This design was run with modified .lib files in place of the original ASAP7 PDK's. Gate delays, capacitances and power were changed (see the excerpt below), so these are not the results of the original ASAP7. The PDK's .lef, .gds and wire RC files are unchanged.

--- src/rtl/corefifo_bin_to_gray_wptr_if.sv ---
// Bus between the producer/read-domain side and the write-pointer generator.
// The master drives the write request and the read-domain Gray pointer.
// The slave (the pointer generator) drives the RAM write port, the Gray write
// pointer and the status flags.
interface corefifo_bin_to_gray_wptr_if #(
  parameter int unsigned ADDRWIDTH = 3
);
  logic                 wr_en;
  logic [ADDRWIDTH:0]   rd_gray_in;
  logic [ADDRWIDTH-1:0] wr_addr;
  logic                 wr_we;
  logic [ADDRWIDTH:0]   wr_gray_out;
  logic                 full;
  logic                 wr_ack;
  logic                 overflow;
  logic                 afull;

  modport master (
    output wr_en, rd_gray_in,
    input  wr_addr, wr_we, wr_gray_out, full, wr_ack, overflow, afull
  );

  modport slave (
    input  wr_en, rd_gray_in,
    output wr_addr, wr_we, wr_gray_out, full, wr_ack, overflow, afull
  );
endinterface

--- src/rtl/corefifo_bin_to_gray_wptr.sv ---
// Write-side pointer generator for the async calibrator FIFOs.
// - Keeps the binary write pointer and publishes it as a registered Gray code.
// - Synchronises the read-domain Gray pointer and derives a registered FULL.
// - Optional almost-full flag, enabled by defining CAL_FIFO_AFULL_EN; when it is
//   undefined there is no decoder/subtractor and afull is tied low.
module corefifo_bin_to_gray_wptr #(
  parameter int unsigned ADDRWIDTH    = 3,
  parameter int unsigned SYNC_STAGES  = 2,
  parameter int unsigned AFULL_THRESH = 6
) (
  input logic                        clk,
  input logic                        rstn,
  corefifo_bin_to_gray_wptr_if.slave bus
);
  localparam int unsigned PW = ADDRWIDTH + 1;

  if (ADDRWIDTH < 2) begin : g_bad_addrwidth
    $error("ADDRWIDTH must be at least 2");
  end
  if (SYNC_STAGES < 2) begin : g_bad_sync_stages
    $error("SYNC_STAGES must be at least 2");
  end
  if ((AFULL_THRESH < 1) || (AFULL_THRESH >= (1 << ADDRWIDTH))) begin : g_bad_afull_thresh
    $error("AFULL_THRESH must be within 1..2**ADDRWIDTH-1");
  end

  logic [PW-1:0]                  wr_bin;
  logic [PW-1:0]                  wr_gray;
  logic [PW-1:0]                  bin_nxt;
  logic [PW-1:0]                  gray_nxt;
  logic [PW-1:0]                  full_match;
  logic [SYNC_STAGES-1:0][PW-1:0] sync_q;
  logic [PW-1:0]                  rd_gray_s;
  logic                           accept;
  logic                           full_q;
  logic                           ack_q;
  logic                           ovf_q;

  assign rd_gray_s = sync_q[SYNC_STAGES-1];

  // Next pointer values; bin_nxt/gray_nxt hold the current value when nothing is accepted
  always_comb begin
    accept     = bus.wr_en & ~full_q;
    bin_nxt    = accept ? (wr_bin + 1'b1) : wr_bin;
    gray_nxt   = bin_nxt ^ (bin_nxt >> 1);
    full_match = {~rd_gray_s[PW-1:PW-2], rd_gray_s[PW-3:0]};
  end

  // Read-pointer synchroniser: the raw asynchronous input only feeds stage 0
  always_ff @(posedge clk or negedge rstn) begin
    if (!rstn) begin
      sync_q <= '0;
    end else begin
      sync_q <= {sync_q[SYNC_STAGES-2:0], bus.rd_gray_in};
    end
  end

  // Pointer, Gray output and status registers
  always_ff @(posedge clk or negedge rstn) begin
    if (!rstn) begin
      wr_bin  <= '0;
      wr_gray <= '0;
      full_q  <= 1'b0;
      ack_q   <= 1'b0;
      ovf_q   <= 1'b0;
    end else begin
      wr_bin  <= bin_nxt;
      wr_gray <= gray_nxt;
      full_q  <= (gray_nxt == full_match);
      ack_q   <= accept;
      ovf_q   <= bus.wr_en & full_q;
    end
  end

`ifdef CAL_FIFO_AFULL_EN
  logic [PW-1:0] rd_bin_s;
  logic [PW-1:0] occ_nxt;
  logic          afull_q;

  // Gray-to-binary: each binary bit is the XOR of all Gray bits at or above it
  always_comb begin
    rd_bin_s = '0;
    for (int unsigned i = 0; i < PW; i++) begin
      rd_bin_s[i] = ^(rd_gray_s >> i);
    end
    occ_nxt = bin_nxt - rd_bin_s;
  end

  // Almost-full register, same latency as full
  always_ff @(posedge clk or negedge rstn) begin
    if (!rstn) begin
      afull_q <= 1'b0;
    end else begin
      afull_q <= (occ_nxt >= PW'(AFULL_THRESH));
    end
  end

  assign bus.afull = afull_q;
`else
  assign bus.afull = 1'b0;
`endif

  assign bus.wr_addr     = wr_bin[ADDRWIDTH-1:0];
  assign bus.wr_we       = accept;
  assign bus.wr_gray_out = wr_gray;
  assign bus.full        = full_q;
  assign bus.wr_ack      = ack_q;
  assign bus.overflow    = ovf_q;
endmodule
--- src/flat_wrapper.sv ---
// flat-port wrapper written by rule: the top's interface ports become plain ports
module corefifo_bin_to_gray_wptr_flat 
#(
  parameter int unsigned ADDRWIDTH    = 3,
  parameter int unsigned SYNC_STAGES  = 2,
  parameter int unsigned AFULL_THRESH = 6
)
  (clk, rstn, bus_wr_en, bus_rd_gray_in, bus_wr_addr, bus_wr_we, bus_wr_gray_out, bus_full, bus_wr_ack, bus_overflow, bus_afull);
  corefifo_bin_to_gray_wptr_if #(.ADDRWIDTH(ADDRWIDTH)) bus_i ();
  input logic clk;
  input logic rstn;
  input wire logic [$bits(bus_i.wr_en)-1:0] bus_wr_en;
  input wire logic [$bits(bus_i.rd_gray_in)-1:0] bus_rd_gray_in;
  output wire logic [$bits(bus_i.wr_addr)-1:0] bus_wr_addr;
  output wire logic [$bits(bus_i.wr_we)-1:0] bus_wr_we;
  output wire logic [$bits(bus_i.wr_gray_out)-1:0] bus_wr_gray_out;
  output wire logic [$bits(bus_i.full)-1:0] bus_full;
  output wire logic [$bits(bus_i.wr_ack)-1:0] bus_wr_ack;
  output wire logic [$bits(bus_i.overflow)-1:0] bus_overflow;
  output wire logic [$bits(bus_i.afull)-1:0] bus_afull;
  assign bus_i.wr_en = bus_wr_en;
  assign bus_i.rd_gray_in = bus_rd_gray_in;
  assign bus_wr_addr = bus_i.wr_addr;
  assign bus_wr_we = bus_i.wr_we;
  assign bus_wr_gray_out = bus_i.wr_gray_out;
  assign bus_full = bus_i.full;
  assign bus_wr_ack = bus_i.wr_ack;
  assign bus_overflow = bus_i.overflow;
  assign bus_afull = bus_i.afull;
  corefifo_bin_to_gray_wptr #(.ADDRWIDTH(ADDRWIDTH), .SYNC_STAGES(SYNC_STAGES), .AFULL_THRESH(AFULL_THRESH)) u_core (.clk(clk), .rstn(rstn), .bus(bus_i));
endmodule
--- config.mk ---
export PLATFORM = asap7
export DESIGN_NAME = corefifo_bin_to_gray_wptr_flat
export DESIGN_NICKNAME = d
export VERILOG_FILES = /design/src/rtl/corefifo_bin_to_gray_wptr_if.sv /design/src/rtl/corefifo_bin_to_gray_wptr.sv /design/src/flat_wrapper.sv
export SDC_FILE = /design/constraint.sdc
export NUM_CORES = 1
export LEC_CHECK = 0
export BC_NLDM_LIB_FILES = /design/modified/asap7sc7p5t_AO_RVT_FF_nldm_211120.lib /design/modified/asap7sc7p5t_INVBUF_RVT_FF_nldm_220122.lib /design/modified/asap7sc7p5t_OA_RVT_FF_nldm_211120.lib /design/modified/asap7sc7p5t_SIMPLE_RVT_FF_nldm_211120.lib /design/modified/asap7sc7p5t_SEQ_RVT_FF_nldm_220123.lib
export BUFFER_PORTS_ARGS = -buffer_cell BUFx4_ASAP7_75t_R
export CAP_MARGIN = 5
export CORE_AREA = 1 1 5.5 5.7
export CORNER = BC
export DETAILED_ROUTE_END_ITERATION = 8
export DIE_AREA = 0 0 6.5 6.7
export GPL_TIMING_DRIVEN = 0
export PLACE_DENSITY_LB_ADDON = 0.3
export SLEW_MARGIN = 20
export SYNTH_ARGS = -nofsm -noshare
export SYNTH_HDL_FRONTEND = slang
export SYNTH_SLANG_ARGS = --single-unit
--- constraint.sdc ---
# times in ps, capacitances in fF
create_clock -name clk -period 560 [get_ports clk]
set_input_delay 28 -clock clk [delete_from_list [all_inputs] [get_ports clk]]
set_output_delay 28 -clock clk [all_outputs]
set_load 2 [all_outputs]
--- asap7_excerpts/config.mk ---
# Excerpt of asap7/config.mk
# The design's config.mk overrides what is set with ?=.
export DONT_USE_CELLS          = *x1p*_ASAP7* *xp*_ASAP7*
export DONT_USE_CELLS          += SDF* ICG*
export PLACE_DENSITY ?= 0.60
export MIN_ROUTING_LAYER       ?= M2
export MIN_CLK_ROUTING_LAYER   ?= M4
export MAX_ROUTING_LAYER       ?= M7
--- asap7_excerpts/tech.lef ---
# Excerpt of asap7/lef/asap7_tech_1x_201209.lef
LAYER M2
  TYPE ROUTING ;
  DIRECTION HORIZONTAL ;
  WIDTH 0.018 ;
  PITCH 0.045 0.036 ;
END M2
LAYER M3
  TYPE ROUTING ;
  DIRECTION VERTICAL ;
  PITCH 0.036 ;
  WIDTH 0.018 ;
END M3
LAYER M4
  TYPE ROUTING ;
  DIRECTION HORIZONTAL ;
  PITCH 0.048 ;
  WIDTH 0.024 ;
END M4
LAYER M5
  TYPE ROUTING ;
  DIRECTION VERTICAL ;
  PITCH 0.048 ;
  WIDTH 0.024 ;
END M5
LAYER M6
  TYPE ROUTING ;
  DIRECTION HORIZONTAL ;
  PITCH 0.064 ;
  WIDTH 0.032 ;
END M6
LAYER M7
  TYPE ROUTING ;
  DIRECTION VERTICAL ;
  PITCH 0.064 ;
  WIDTH 0.032 ;
  TYPE ROUTING ;
  DIRECTION VERTICAL ;
END M7
# Excerpt of asap7/lef/asap7sc7p5t_28_R_1x_220121a.lef
SITE asap7sc7p5t
  CLASS CORE ;
  SIZE 0.054 BY 0.270 ;
END asap7sc7p5t
--- asap7_excerpts/setRC.tcl ---
# Excerpt of asap7/setRC.tcl
# kohm/um and fF/um, for estimates until the routed wires are extracted.
set_layer_rc -layer M2 -resistance 4.62311E-02 -capacitance 1.84542E-01
set_layer_rc -layer M3 -resistance 3.63251E-02 -capacitance 1.53955E-01
set_layer_rc -layer M4 -resistance 2.03083E-02 -capacitance 1.89434E-01
set_layer_rc -layer M5 -resistance 1.93005E-02 -capacitance 1.71593E-01
set_layer_rc -layer M6 -resistance 1.18619E-02 -capacitance 1.76146E-01
set_layer_rc -layer M7 -resistance 1.25311E-02 -capacitance 1.47030E-01
set_wire_rc -signal -resistance 3.23151E-02 -capacitance 1.73323E-01
set_wire_rc -clock -resistance 5.13971E-02 -capacitance 1.44549E-01
--- asap7_excerpts/modified/cells.lib ---
/* modified .lib (not the original values) */
/* An excerpt, not the whole library; the values are the modified ones that the flow read. It holds,
   for a selection of cell families, the type with the most instances after synthesis of run 1. Some
   cells of the worst setup path after layout of run 1 are included. Delay tables are given for some
   arcs of that path, cut to the rows and columns near its slews and loads. The other tables are
   samples, cut to their first index points. All files have the units and conditions of the first.
   Everything else is left out. */
/* /design/modified/asap7sc7p5t_INVBUF_RVT_FF_nldm_220122.lib (modified) */
library (asap7sc7p5t_INVBUF_RVT_FF_nldm_211120) {
  delay_model : table_lookup;
  capacitive_load_unit (1,ff);
  leakage_power_unit : "1pW";
  time_unit : "1ps";
  voltage_unit : "1V";
  nom_voltage : 0.77;
  lu_table_template (delay_template_7x7_x1) {
    variable_1 : input_net_transition;
    variable_2 : total_output_net_capacitance;
  }
  power_lut_template (power_template_7x7_x1) {
    variable_1 : input_transition_time;
    variable_2 : total_output_net_capacitance;
  }
  cell (BUFx2_ASAP7_75t_R) {
    area : 0.0729;
    leakage_power () {
      value : 97.416;
    }
    pin (Y) {
      direction : output;
      function : "A";
    }
    pin (A) {
      direction : input;
      capacitance : 0.877104;
      rise_capacitance : 0.877104;
      fall_capacitance : 0.876593;
    }
  }
  cell (BUFx4_ASAP7_75t_R) {
    area : 0.10206;
    pin (Y) {
      direction : output;
      function : "A";
      timing () {
        related_pin : "A";
        timing_sense : positive_unate;
        timing_type : combinational;
        cell_fall (delay_template_7x7_x1) {
          index_1 ("20, 40");
          index_2 ("2.88, 5.76");
          values ( \
            "36.8394, 40.8385", \
            "46.4074, 50.4897" \
          );
        }
      }
    }
    pin (A) {
      direction : input;
      capacitance : 0.884588;
      rise_capacitance : 0.884588;
      fall_capacitance : 0.883863;
    }
  }
  cell (INVx1_ASAP7_75t_R) {
    area : 0.04374;
    leakage_power () {
      value : 35.8778;
    }
    pin (Y) {
      direction : output;
      function : "!A";
      timing () {
        related_pin : "A";
        timing_sense : negative_unate;
        timing_type : combinational;
        cell_fall (delay_template_7x7_x1) {
          index_1 ("40, 80");
          index_2 ("0.72, 1.44, 2.88");
          values ( \
            "10.8472, 15.0994, 21.6854", \
            "13.4631, 19.169, 27.8644" \
          );
        }
      }
      internal_power () {
        related_pin : "A";
        rise_power (power_template_7x7_x1) {
          index_1 ("5, 10");
          index_2 ("0.72, 1.44");
          values ( \
            "0.0952295, 0.0980776", \
            "0.0916897, 0.0934038" \
          );
        }
      }
    }
    pin (A) {
      direction : input;
      capacitance : 0.991388;
      rise_capacitance : 0.991333;
      fall_capacitance : 0.991388;
    }
  }
}
/* /design/modified/asap7sc7p5t_OA_RVT_FF_nldm_211120.lib (modified) */
library (asap7sc7p5t_OA_RVT_FF_nldm_211120) {
  lu_table_template (delay_template_7x7_x1) {
    variable_1 : input_net_transition;
    variable_2 : total_output_net_capacitance;
  }
  cell (OAI21x1_ASAP7_75t_R) {
    area : 0.11664;
    leakage_power () {
      value : 58.6077;
    }
    pin (Y) {
      direction : output;
      function : "(!A1 * !A2) + (!B)";
      timing () {
        related_pin : "A1";
        timing_sense : negative_unate;
        timing_type : combinational;
        cell_rise (delay_template_7x7_x1) {
          index_1 ("5, 10, 20");
          index_2 ("0.72, 1.44, 2.88");
          values ( \
            "9.3014, 11.6388, 16.1613", \
            "11.138, 13.4388, 17.9751", \
            "14.2031, 17.0489, 21.9081" \
          );
        }
      }
    }
    pin (A1) {
      direction : input;
      capacitance : 1.58619;
      rise_capacitance : 1.58619;
      fall_capacitance : 1.5679;
    }
    pin (A2) {
      direction : input;
      capacitance : 1.38102;
      rise_capacitance : 1.37934;
      fall_capacitance : 1.38102;
    }
    pin (B) {
      direction : input;
      capacitance : 1.76498;
      rise_capacitance : 1.76419;
      fall_capacitance : 1.76498;
    }
  }
}
/* /design/modified/asap7sc7p5t_SIMPLE_RVT_FF_nldm_211120.lib (modified) */
library (asap7sc7p5t_SIMPLE_RVT_FF_nldm_250407) {
  lu_table_template (delay_template_7x7) {
    variable_1 : input_net_transition;
    variable_2 : total_output_net_capacitance;
  }
  power_lut_template (power_template_7x7) {
    variable_1 : input_transition_time;
    variable_2 : total_output_net_capacitance;
  }
  cell (AND2x2_ASAP7_75t_R) {
    area : 0.08748;
    cell_leakage_power : 106.012;
    leakage_power () {
      value : 106.012;
    }
    pin (Y) {
      direction : output;
      function : "(A * B)";
      timing () {
        related_pin : "A";
        timing_sense : positive_unate;
        timing_type : combinational;
        cell_rise (delay_template_7x7) {
          index_1 ("5, 10");
          index_2 ("1.44, 2.88, 5.76");
          values ( \
            "21.4033, 25.0682, 31.3901", \
            "22.8319, 26.4933, 32.8069" \
          );
        }
      }
    }
    pin (A) {
      direction : input;
      capacitance : 0.814359;
      rise_capacitance : 0.814359;
      fall_capacitance : 0.7981;
    }
    pin (B) {
      direction : input;
      capacitance : 0.830896;
      rise_capacitance : 0.82964;
      fall_capacitance : 0.830896;
    }
  }
  cell (NAND2x2_ASAP7_75t_R) {
    area : 0.1458;
    cell_leakage_power : 112.456;
    leakage_power () {
      value : 112.456;
    }
    pin (Y) {
      direction : output;
      function : "(!A) + (!B)";
      timing () {
        related_pin : "B";
        timing_sense : negative_unate;
        timing_type : combinational;
        cell_rise (delay_template_7x7) {
          index_1 ("20, 40");
          index_2 ("5.76, 11.52");
          values ( \
            "19.5082, 28.2576", \
            "25.7021, 35.957" \
          );
        }
      }
    }
    pin (A) {
      direction : input;
      capacitance : 3.12764;
      rise_capacitance : 3.12764;
      fall_capacitance : 3.03392;
    }
    pin (B) {
      direction : input;
      capacitance : 3.31042;
      rise_capacitance : 3.30475;
      fall_capacitance : 3.31042;
    }
  }
  cell (NOR2x1_ASAP7_75t_R) {
    area : 0.08748;
    cell_leakage_power : 27.065;
    leakage_power () {
      value : 27.065;
    }
    pin (Y) {
      direction : output;
      function : "(!A * !B)";
      timing () {
        related_pin : "A";
        timing_sense : negative_unate;
        timing_type : combinational;
        cell_rise (delay_template_7x7) {
          index_1 ("5, 10");
          index_2 ("0.72, 1.44");
          values ( \
            "6.86443, 8.7756", \
            "8.09743, 10.0696" \
          );
        }
      }
    }
    pin (A) {
      direction : input;
      capacitance : 1.47074;
      rise_capacitance : 1.42121;
      fall_capacitance : 1.47074;
    }
    pin (B) {
      direction : input;
      capacitance : 1.49066;
      rise_capacitance : 1.49066;
      fall_capacitance : 1.48801;
    }
  }
  cell (OR3x2_ASAP7_75t_R) {
    area : 0.10206;
    cell_leakage_power : 108.942;
    leakage_power () {
      value : 108.942;
    }
    pin (Y) {
      direction : output;
      function : "(A) + (B) + (C)";
      timing () {
        related_pin : "A";
        timing_sense : positive_unate;
        timing_type : combinational;
        cell_rise (delay_template_7x7) {
          index_1 ("5, 10, 20");
          index_2 ("1.44, 2.88");
          values ( \
            "10.9925, 13.1139", \
            "12.4516, 14.5707", \
            "14.7867, 16.936" \
          );
        }
      }
    }
    pin (A) {
      direction : input;
      capacitance : 0.818214;
      rise_capacitance : 0.818214;
      fall_capacitance : 0.81692;
    }
    pin (B) {
      direction : input;
      capacitance : 0.766417;
      rise_capacitance : 0.751615;
      fall_capacitance : 0.766417;
    }
    pin (C) {
      direction : input;
      capacitance : 0.80426;
      rise_capacitance : 0.78796;
      fall_capacitance : 0.80426;
    }
  }
  cell (TIEHIx1_ASAP7_75t_R) {
    area : 0.04374;
    cell_leakage_power : 0.942682;
    leakage_power () {
      value : 0.942682;
    }
    pin (H) {
      direction : output;
      function : "1";
    }
  }
  cell (XNOR2x2_ASAP7_75t_R) {
    area : 0.16038;
    cell_leakage_power : 118.861;
    leakage_power () {
      value : 118.861;
    }
    pin (Y) {
      direction : output;
      function : "(A * B) + (!A * !B)";
      timing () {
        related_pin : "A";
        timing_sense : non_unate;
        timing_type : combinational;
        cell_rise (delay_template_7x7) {
          index_1 ("5, 10");
          index_2 ("1.44, 2.88");
          values ( \
            "19.6985, 21.8526", \
            "20.7962, 22.9553" \
          );
        }
      }
      internal_power () {
        related_pin : "B";
        rise_power (power_template_7x7) {
          index_1 ("5, 10, 20");
          index_2 ("1.44, 2.88");
          values ( \
            "1.29407, 1.31449", \
            "1.28171, 1.30091", \
            "1.27422, 1.2938" \
          );
        }
      }
    }
    pin (A) {
      direction : input;
      capacitance : 1.09306;
      rise_capacitance : 1.08659;
      fall_capacitance : 1.09306;
    }
    pin (B) {
      direction : input;
      capacitance : 1.02448;
      rise_capacitance : 1.02448;
      fall_capacitance : 0.927399;
    }
  }
}
/* /design/modified/asap7sc7p5t_SEQ_RVT_FF_nldm_220123.lib (modified) */
library (asap7sc7p5t_SEQ_RVT_FF_nldm_220123) {
  lu_table_template (delay_template_7x7) {
    variable_1 : input_net_transition;
    variable_2 : total_output_net_capacitance;
  }
  power_lut_template (passive_power_template_7x1) {
    variable_1 : input_transition_time;
  }
  cell (DFFASRHQNx1_ASAP7_75t_R) {
    area : 0.37908;
    leakage_power () {
      value : 150.63;
    }
    pin (QN) {
      direction : output;
      function : "IQN";
      timing () {
        related_pin : "CLK";
        timing_sense : non_unate;
        timing_type : rising_edge;
        cell_fall (delay_template_7x7) {
          index_1 ("20, 40");
          index_2 ("2.88, 5.76");
          values ( \
            "45.9892, 54.657", \
            "49.713, 58.3879" \
          );
        }
      }
    }
    pin (CLK) {
      direction : input;
      capacitance : 0.56353;
      rise_capacitance : 0.56353;
      fall_capacitance : 0.563313;
      internal_power () {
        when : "(!D * !RESETN * !SETN * !QN)";
        rise_power (passive_power_template_7x1) {
          index_1 ("5, 10, 20");
          values ( \
            "0.23415, 0.230762, 0.22748" \
          );
        }
      }
    }
    pin (D) {
      direction : input;
      capacitance : 0.69824;
      rise_capacitance : 0.69824;
      fall_capacitance : 0.694972;
    }
    pin (RESETN) {
      direction : input;
      capacitance : 0.899258;
      rise_capacitance : 0.899258;
      fall_capacitance : 0.896339;
    }
    pin (SETN) {
      direction : input;
      capacitance : 1.3042;
      rise_capacitance : 1.30156;
      fall_capacitance : 1.3042;
    }
    ff (IQN,IQNN) {
      clear : "!SETN";
      clocked_on : "CLK";
      next_state : "!D";
      preset : "!RESETN";
    }
  }
}
Results with the modified .lib:
# ---- Use of the excerpt's cells after synthesis of run 1
# cell count area_um2
set synth_cells_by_type {}
lappend synth_cells_by_type {DFFASRHQNx1 18 6.823}
lappend synth_cells_by_type {INVx1 14 0.612}
lappend synth_cells_by_type {XNOR2x2 6 0.962}
lappend synth_cells_by_type {AND2x2 3 0.262}
lappend synth_cells_by_type {NOR2x1 3 0.262}
lappend synth_cells_by_type {OAI21x1 2 0.233}
lappend synth_cells_by_type {NAND2x2 1 0.146}
lappend synth_cells_by_type {OR3x2 1 0.102}
lappend synth_cells_by_type {BUFx2 1 0.073}
lappend synth_cells_by_type {TIEHIx1 1 0.044}
lappend synth_cells_by_type {{other types (10)} 11 1.196}
lappend synth_cells_by_type {{all cells} 61 10.716}

# ---- Slew, load and delay along the final worst setup path of run 1
# Extracted parasitics: loads include the wires, and delays are computed at the effective capacitance, not at the whole load.
dict set report layout_launch {
  kind {reg2out}
  launch_clock_arrival_ps 55.6
}
# cell arc edges input_wire_delay_ps in_slew_ps output_load_fF cell_delay_ps t_out_ps
set layout_arcs {}
lappend layout_arcs {DFFASRHQNx1 {CLK -> QN} {rise -> fall} 0.0 35.7 4.43 53.4 109.0}
lappend layout_arcs {NAND2x2 {B -> Y} {fall -> rise} 0.3 32.6 9.14 28.3 137.6}
lappend layout_arcs {INVx1 {A -> Y} {rise -> fall} 1.9 41.2 1.68 16.3 155.8}
lappend layout_arcs {BUFx4 {A -> Y} {fall -> fall} 0.1 20.7 2.10 36.1 191.9}
dict set report layout_capture {
  t_arrival_ps 192.1
  t_required_ps 532.0
  setup_slack_ps 339.9
}

Results with the modified .lib:
==> results_dict.tcl, run 1 <==
set metrics [dict create \
    final_cell_mix "18 x DFFASRHQNx1, 18 x TIEHIx1, 17 x BUFx4" \
    vias 611 \
    finalWirelength_um 139 \
    syn_area_sq_um 10.7 \
    ys_async_sr_fraction 1.00 \
    routabilityCongestion 0.470 \
    slew_violations 0 \
    grt_pass1_vias 624 \
    rsz0062_at_grt "false" \
    hold_slack_ps 6.48 \
    required_ps 532 \
    p_per_area_nw_per_um2 12100 \
    cts_resized 0 \
    drv_cap 0 \
    cts_made_buffers 3 \
    crit_type "register to primary output" \
    seq_area_frac_synth 0.637 \
    peakVddDrop_uv 3670 \
    seq_area_sq_um 6.82 \
    fin_tns_setup_ps 0 \
    cts_root_buf "BUFx2" \
    grt_overflow 0 \
    clk_latency_ps 56 \
    holdCritPathClass "input pin to asynchronous set/reset pin" \
    core.rowCount 17 \
    ioPinCount 19 \
    maxSlewHeadroom 0.832 \
    drtIter0Drc 16 \
    io_buffer_count 17 \
    fillCellCount 102 \
    antenna_cells 0 \
    cts_sinks 18 \
    htree_levels 1 \
    vias_per_cell 4.30 \
    drive_gt1_frac 0.444 \
    finalCritPeriodShare 0.393 \
    setup_viol 0 \
    cts_tree "built" \
    hold_buffers 9 \
    finalHoldViolCount 0 \
    synth.distinct_cells 20 \
    critPathArrivalTime_ps 192 \
    wl_per_cell_um 0.979 \
    drt-pass1-iter-count 2 \
    start_util 0.527 \
    status "finished, final reports clean" \
    die_x_um 6.50 \
    fmax_ghz 4.54 \
    grt_first_pass_wirelength_um 250 \
    clk_path_buf_depth 2 \
    hpwl_um 110 \
    path_max_fanout 7 \
    syn2layout_area_growth_pct 41.6 \
    endpoint_kind "primary output" \
    synth-main-ff-cell "DFFASRHQNx1" \
    drc 0 \
    ys.warnings.count 1 \
    ys_ff_latch 18 \
    synthCells 61 \
    crit_path_start_kind "register" \
    avgSynthCellArea_sq_um 0.176 \
    die_area_sq_um 43.6 \
    die_h_um 6.70 \
    multi_input_area_sq_um 3.06 \
    layout.nets 116 \
    track_usage 0.0470 \
    fin_crit_ps 220 \
    coreArea_sq_um 20.3 \
    grt_max_degree 19 \
    tightest_slew_ps 53.6 \
    ant_nets 0 \
    skew_ps 4.49 \
    clkSlewWorstSetupHoldPaths_ps 37 \
    cts_setup_buffers 0 \
    p_leak_nw 6.52 \
]
==> worst max-delay path: stages (launching register included) <==
cell and delay [ps]:
DFFASRHQNx1 53, NAND2x2 28, INVx1 16, BUFx4 36
==> synth_stat cells (2+ instances only) <==
master / n / area (sq um)
OAI21x1: 2 / 0.233
INVx1: 14 / 0.612
XOR2x1: 2 / 0.350
NOR2x1: 3 / 0.262
AND2x2: 3 / 0.262
DFFASRHQNx1: 18 / 6.82
XNOR2x2: 6 / 0.962
==> cell families after synthesis <==
group           Yosys count  share of synthesized area
flops                    18                      0.637
other cells               2                    0.00816
simple gates             13                      0.121
buf+inv                  16                     0.0694
xor+xnor                  8                      0.122
compound gates            4                     0.0422
==> sequential cells by signal (all words and copies together) (netlist names) <==
name and cells:
u_core.rd_gray_s 4, u_core.sync_q 4, u_core.wr_bin 4, u_core.bus.wr_gray_out 3
u_core.bus.full 1, u_core.bus.overflow 1, u_core.bus.wr_ack 1
==> through the flow <==
stage,setup slack (ps),area [sq um],util,std cells,power [mW]
6_report,340,15.2,0.747,142,0.184
3_5_place_dp,358,14.2,0.698,129,0.156
5_1_grt,331,15.2,0.747,142,0.191
3_3_place_gp,359,14.2,0.698,129,0.155
2_1_floorplan,371,11.5,-,78,0.128
4_1_cts,338,15.2,0.747,142,0.186
==> final timing paths <==
check | start | end | slack (ps) | cells after the start
setup / recovery | u_core.bus.full | bus_wr_we | 340 | 3
hold / removal | rstn | u_core.bus.wr_gray_out[2] | 6 | 2
setup reg to reg | u_core.bus.full | u_core.bus.full | 361 | 5
hold reg to reg | u_core.sync_q[0] | u_core.rd_gray_s[0] | 29 | 1
max in group asynchronous | rstn | u_core.wr_bin[1] | 537 | 2
min in group clk | bus_wr_en | u_core.bus.overflow | 9 | 2
==> area by class of cell <==
class	count	area share
Tie cell	19	0.0548
Tap cell	34	0.0653
Sequential cell	18	0.450
Buffer	1	0.00480
Inverter	15	0.0442
Multi-Input combinational cell	25	0.202
Clock buffer	4	0.0221
Timing Repair Buffer	26	0.158
==> metal layers <==
metal / GRT usage / wire length (um) / part of all wire / up-vias
M1: - / - / - / 246
M2: 0.0833 / 43 / 0.31 / 320
M3: 0.0943 / 72 / 0.52 / 35
M4: 0.0243 / 13 / 0.094 / 10
M5: 0.0318 / 9 / 0.065 / 0
M6: 0 / 0 / 0 / 0
M7: 0 / 0 / 0 / -
==> where the power goes <==
group / switching (mW) / total, mW / internal, mW
sequential: 0.0122 / 0.0553 / 0.0430
clock: 0.0165 / 0.0283 / 0.0118
combinational: 0.0451 / 0.100 / 0.0550
Note: power is estimated with default switching activity, not from simulation.
==> run 2: changes to the inputs <==
Settings changed: CORE_AREA 1 1 5.5 5.7 to 1 1 5.7 5.9, DIE_AREA 0 0 6.5 6.7 to 0 0 6.7 6.9.
Clock period 560 ps to 220 ps, I/O delays scaled along.
Results with the modified .lib:
==> run 2 against run 1 <==
  * Clock power rose by 98%
  * Worst hold slack improved by 0.79 ps
  * Die area rose by 6.2%
  * First-iteration DRC count fell by 6.3%
  * Largest power group unchanged
  * Cell area rose by 0.19%
==> results_dict.tcl, run 2 (synthesized netlist as in run 1, its figures left out) <==
set metrics [dict create \
    post_dp_cell_area_sq_um 14.2 \
    fin_area_sq_um 15.2 \
    clk_path_buf_depth 2 \
    finalHoldViolCount 0 \
    drv_cap 0 \
    p_clk_frac 0.123 \
    slowest_stage "DFFASRHQNx1" \
    status "finished, final reports clean" \
    drive_gt1_frac 0.450 \
    crit_path_start_kind "register" \
    grt_max_degree 19 \
    grt_first_pass_wirelength_um 262 \
    cts_tree "built" \
    critPathArrivalTime_ps 190 \
    path_max_fanout 7 \
    die_area_sq_um 46.2 \
    p_leak_nw 6.51 \
    die_x_um 6.70 \
    endpoint_kind "primary output" \
    crit_chain "NAND2x2 > INVx1 > BUFx4" \
    grt_overflow 0 \
    core.rowCount 17 \
    vias 636 \
    wl_m2_um 45 \
    vias_per_cell 4.45 \
    worst-path-buf-inv 2 \
    multi_input_area_sq_um 3.06 \
    hold_buffers 11 \
    switchingPower_mw 0.187 \
    antenna_cells 0 \
    crit_type "register to primary output" \
    skew_ps 3.99 \
    setup_viol 0 \
    htree_levels 1 \
    wl_m3_um 80 \
    routabilityCongestion 0.475 \
    fmax_ghz 4.96 \
    peakVddDrop_uv 9310 \
    slew_violations 0 \
    grt_pass1_vias 639 \
    clk_latency_ps 55 \
    seq_area_sq_um 6.82 \
    cts_resized 0 \
    ioPinCount 19 \
    layout.nets 118 \
    finalWirelength_um 147 \
    tightest_slew_ps 94.0 \
    required_ps 209 \
    pwr-share-comb 0.566 \
    hpwl_um 114 \
    cts_sinks 18 \
    finalCritPeriodShare 0.916 \
    clkSlewWorstSetupHoldPaths_ps 34 \
    holdCritPathClass "input pin to register" \
    intPower_mw 0.268 \
    drtIter0Drc 15 \
    maxSlewHeadroom 0.706 \
    drc 0 \
    p_seq_frac 0.310 \
    drt-pass1-iter-count 2 \
    final_cell_mix "18 x DFFASRHQNx1, 18 x TIEHIx1, 17 x BUFx4" \
    coreArea_sq_um 21.3 \
    wl_per_cell_um 1.03 \
    cts_made_buffers 3 \
    ant_nets 0 \
    die_h_um 6.90 \
    track_usage 0.0461 \
    fin_tns_setup_ps 0 \
    switching_share 0.411 \
    fillCellCount 115 \
    cp_slowest_stage_delay_ps 53 \
    p_per_area_nw_per_um2 29900 \
    start_util 0.503 \
    io_buffer_count 17 \
    rsz0062_at_grt "false" \
    dr_wl_m4_um 14 \
    total_power_mw 0.455 \
    syn2layout_area_growth_pct 41.9 \
    cts_setup_buffers 0 \
    cts_root_buf "BUFx2" \
    crit_family "buffers and inverters" \
    fin_crit_ps 201 \
]
## run 2: metrics by stage
stage / hold slack, ps / worst slack (ps) / instances / util
after global placement: 27.0 / 25.0 / 129 / 0.666
after detailed placement: 27.1 / 22.9 / 129 / 0.666
final: 7.28 / 18.6 / 143 / 0.713
after CTS: 6.59 / 18.0 / 143 / 0.713
after global routing: 3.90 / 10.9 / 143 / 0.713
after floorplan: -4.21 / 31.5 / 78 / -
## run 2: power groups by stage
stage,clock (mW),sequential [mW],combinational [mW]
floorplan,0,0.142,0.183
global placement,0,0.143,0.252
detailed placement,0,0.144,0.255
CTS,0.0570,0.141,0.260
global route,0.0609,0.143,0.268
finish,0.0561,0.141,0.257
## run 2: cell type report
class	instances	area share
timing repair buffer	28	0.167
multi-input combinational	25	0.201
buffer	1	0.00479
tie	19	0.0547
sequential	18	0.449
inverter	15	0.0441
tap	34	0.0652
clock buffer	3	0.0144
## run 2: worst paths after layout
| kind | from | endpoint | slack (ps) | cells past startpoint |
|---|---|---|---|---|
| min reg2reg | u_core.sync_q[1] | u_core.rd_gray_s[1] | 28 | 1 |
| min | bus_rd_gray_in[1] | u_core.sync_q[1] | 7 | 3 |
| max | u_core.bus.full | bus_wr_we | 19 | 3 |
| max in group asynchronous | rstn | u_core.wr_bin[3] | 176 | 3 |
| max reg2reg | u_core.bus.full | u_core.bus.full | 19 | 5 |
| min in group asynchronous | rstn | u_core.bus.wr_gray_out[2] | 20 | 3 |
## run 2: metal layers
metal  up-vias  GRT usage  share of wire
M1         248          -              -
M2         344     0.0810           0.31
M3          32     0.0950           0.54
M4          12     0.0274          0.095
M5           0     0.0234          0.041
M6           0          0              0
M7           -          0              0
## run 2: tightest hold or removal path, stage by stage
cell and delay (ps):
BUFx2 16, BUFx4 28, BUFx2 22
==> run 3: changes to the inputs <==
Settings changed: PLACE_DENSITY set to 0.75, PLACE_DENSITY_LB_ADDON 0.3 to unset.
Results with the modified .lib:
==> run 3 against run 2 <==
  * Fmax shrank 0.84%
  * Flip-flop and latch count did not move
  * Clock power increased by 29%
  * Non-clock buffer count is the same
  * Largest cell class unchanged
==> results_dict.tcl, run 3 (synthesized netlist as in run 1, its figures left out) <==
set metrics [dict create \
    path_max_fanout 7 \
    fmax_ghz 4.92 \
    cts_tree "built" \
    finalCritPeriodShare 0.923 \
    cts_sinks 18 \
    p_per_area_nw_per_um2 30700 \
    coreArea_sq_um 21.3 \
    start_util 0.503 \
    required_ps 209 \
    p_leak_nw 6.62 \
    slew_violations 0 \
    ioPinCount 19 \
    p_seq_frac 0.299 \
    holdCritPathClass "input pin to register" \
    p_clk_frac 0.153 \
    maxSlewHeadroom 0.705 \
    wl_per_cell_um 1.02 \
    min_from "bus_rd_gray_in[1]" \
    wl_m3_um 80 \
    crit_type "register to primary output" \
    drt-pass1-iter-count 1 \
    ant_nets 0 \
    r2r_start "u_core.bus.full" \
    dr_wl_m4_um 18 \
    total_power_mw 0.471 \
    die_area_sq_um 46.2 \
    clk_path_buf_depth 2 \
    wl_m2_um 42 \
    drtIter0Drc 0 \
    cts_setup_buffers 0 \
    finalHoldViolCount 0 \
    antenna_cells 0 \
    switchingPower_mw 0.191 \
    drv_cap 0 \
    status "finished, final reports clean" \
    peakVddDrop_uv 10400 \
    vias_per_cell 4.38 \
    syn2layout_area_growth_pct 43.0 \
    htree_levels 1 \
    switching_share 0.405 \
    grt_overflow 0 \
    grt_max_degree 19 \
    tightest_slew_ps 94.3 \
    io_buffer_count 17 \
    die_x_um 6.70 \
    hpwl_um 114 \
    final_cell_mix "18 x DFFASRHQNx1, 18 x TIEHIx1, 17 x BUFx4" \
    clk_latency_ps 56 \
    cts_made_buffers 3 \
    setup_viol 0 \
    cts_root_buf "BUFx2" \
    rsz0062_at_grt "false" \
    grt_pass1_vias 637 \
    track_usage 0.0431 \
    grt_first_pass_wirelength_um 241 \
    endpoint_kind "primary output" \
    startpoint "u_core.bus.full" \
    core.rowCount 17 \
    drc 0 \
    fin_crit_ps 203 \
    clkSlewWorstSetupHoldPaths_ps 37 \
    intPower_mw 0.280 \
    fin_tns_setup_ps 0 \
    fillCellCount 109 \
    vias 630 \
    crit_path_start_kind "register" \
    layout.nets 118 \
    finalWirelength_um 147 \
    die_h_um 6.90 \
    drive_gt1_frac 0.455 \
    skew_ps 4.26 \
    critPathArrivalTime_ps 192 \
    routabilityCongestion 0.466 \
    pwr-share-comb 0.548 \
]
## run 3: changes by cell type in the layout (fill, tap and decap cells not counted)
cell	change
BUFx5	+1
## run 3: routing by layer
layer	part of all wire	global-route usage
M7	0	0
M6	0	0
M5	0.034	0.0234
M4	0.12	0.0264
M3	0.54	0.0950
M2	0.29	0.0655
## run 3: metrics by stage
step | hold slack (ps) | util | cells | area, sq um | worst slack [ps]
2_1_floorplan | -4.21 | - | 78 | 11.5 | 31.5
3_3_place_gp | 27.0 | 0.666 | 129 | 14.2 | 25.2
3_5_place_dp | 27.0 | 0.666 | 129 | 14.2 | 22.0
4_1_cts | 4.54 | 0.719 | 144 | 15.3 | 15.5
5_1_grt | 2.34 | 0.719 | 144 | 15.3 | 9.59
6_report | 5.36 | 0.719 | 144 | 15.3 | 16.9
## run 3: power groups by stage
| stage | sequential [mW] | combinational (mW) | clock (mW) |
|---|---|---|---|
| detailed placement | 0.143 | 0.256 | 0 |
| global route | 0.142 | 0.269 | 0.0764 |
| floorplan | 0.142 | 0.183 | 0 |
| finish | 0.141 | 0.258 | 0.0722 |
| CTS | 0.141 | 0.261 | 0.0729 |
| global placement | 0.142 | 0.252 | 0 |
## run 3: repair_timing
action,4_1_cts,5_1_grt
resized for setup,0,0
endpoints found under the hold margin,23,0
hold buffers,11,0
## run 3: area by class of cell
type,count,area [sq um],area share
clock buffers,4,0.335,0.0219
well taps,34,0.991,0.0647
plain buffers,1,0.0729,0.00476
inverters,15,0.671,0.0438
repair buffers,28,2.54,0.166
multi-input cells,25,3.06,0.200
flip-flops and latches,18,6.82,0.445
tie cells,19,0.831,0.0542
## run 3: final timing paths
path                       cells after the start                         to  slack [ps]
min                                            3           u_core.sync_q[1]           5
min in group asynchronous                      3  u_core.bus.wr_gray_out[2]          19
max in group asynchronous                      3           u_core.wr_bin[3]         177
max                                            3                  bus_wr_we          17
min reg2reg                                    1        u_core.rd_gray_s[2]          31
max reg2reg                                    5            u_core.bus.full          20
## run 3: critical path, stage by stage, from the launching register on
cell	delay, ps
DFFASRHQNx1	53
NAND2x2	29
INVx1	16
BUFx4	36
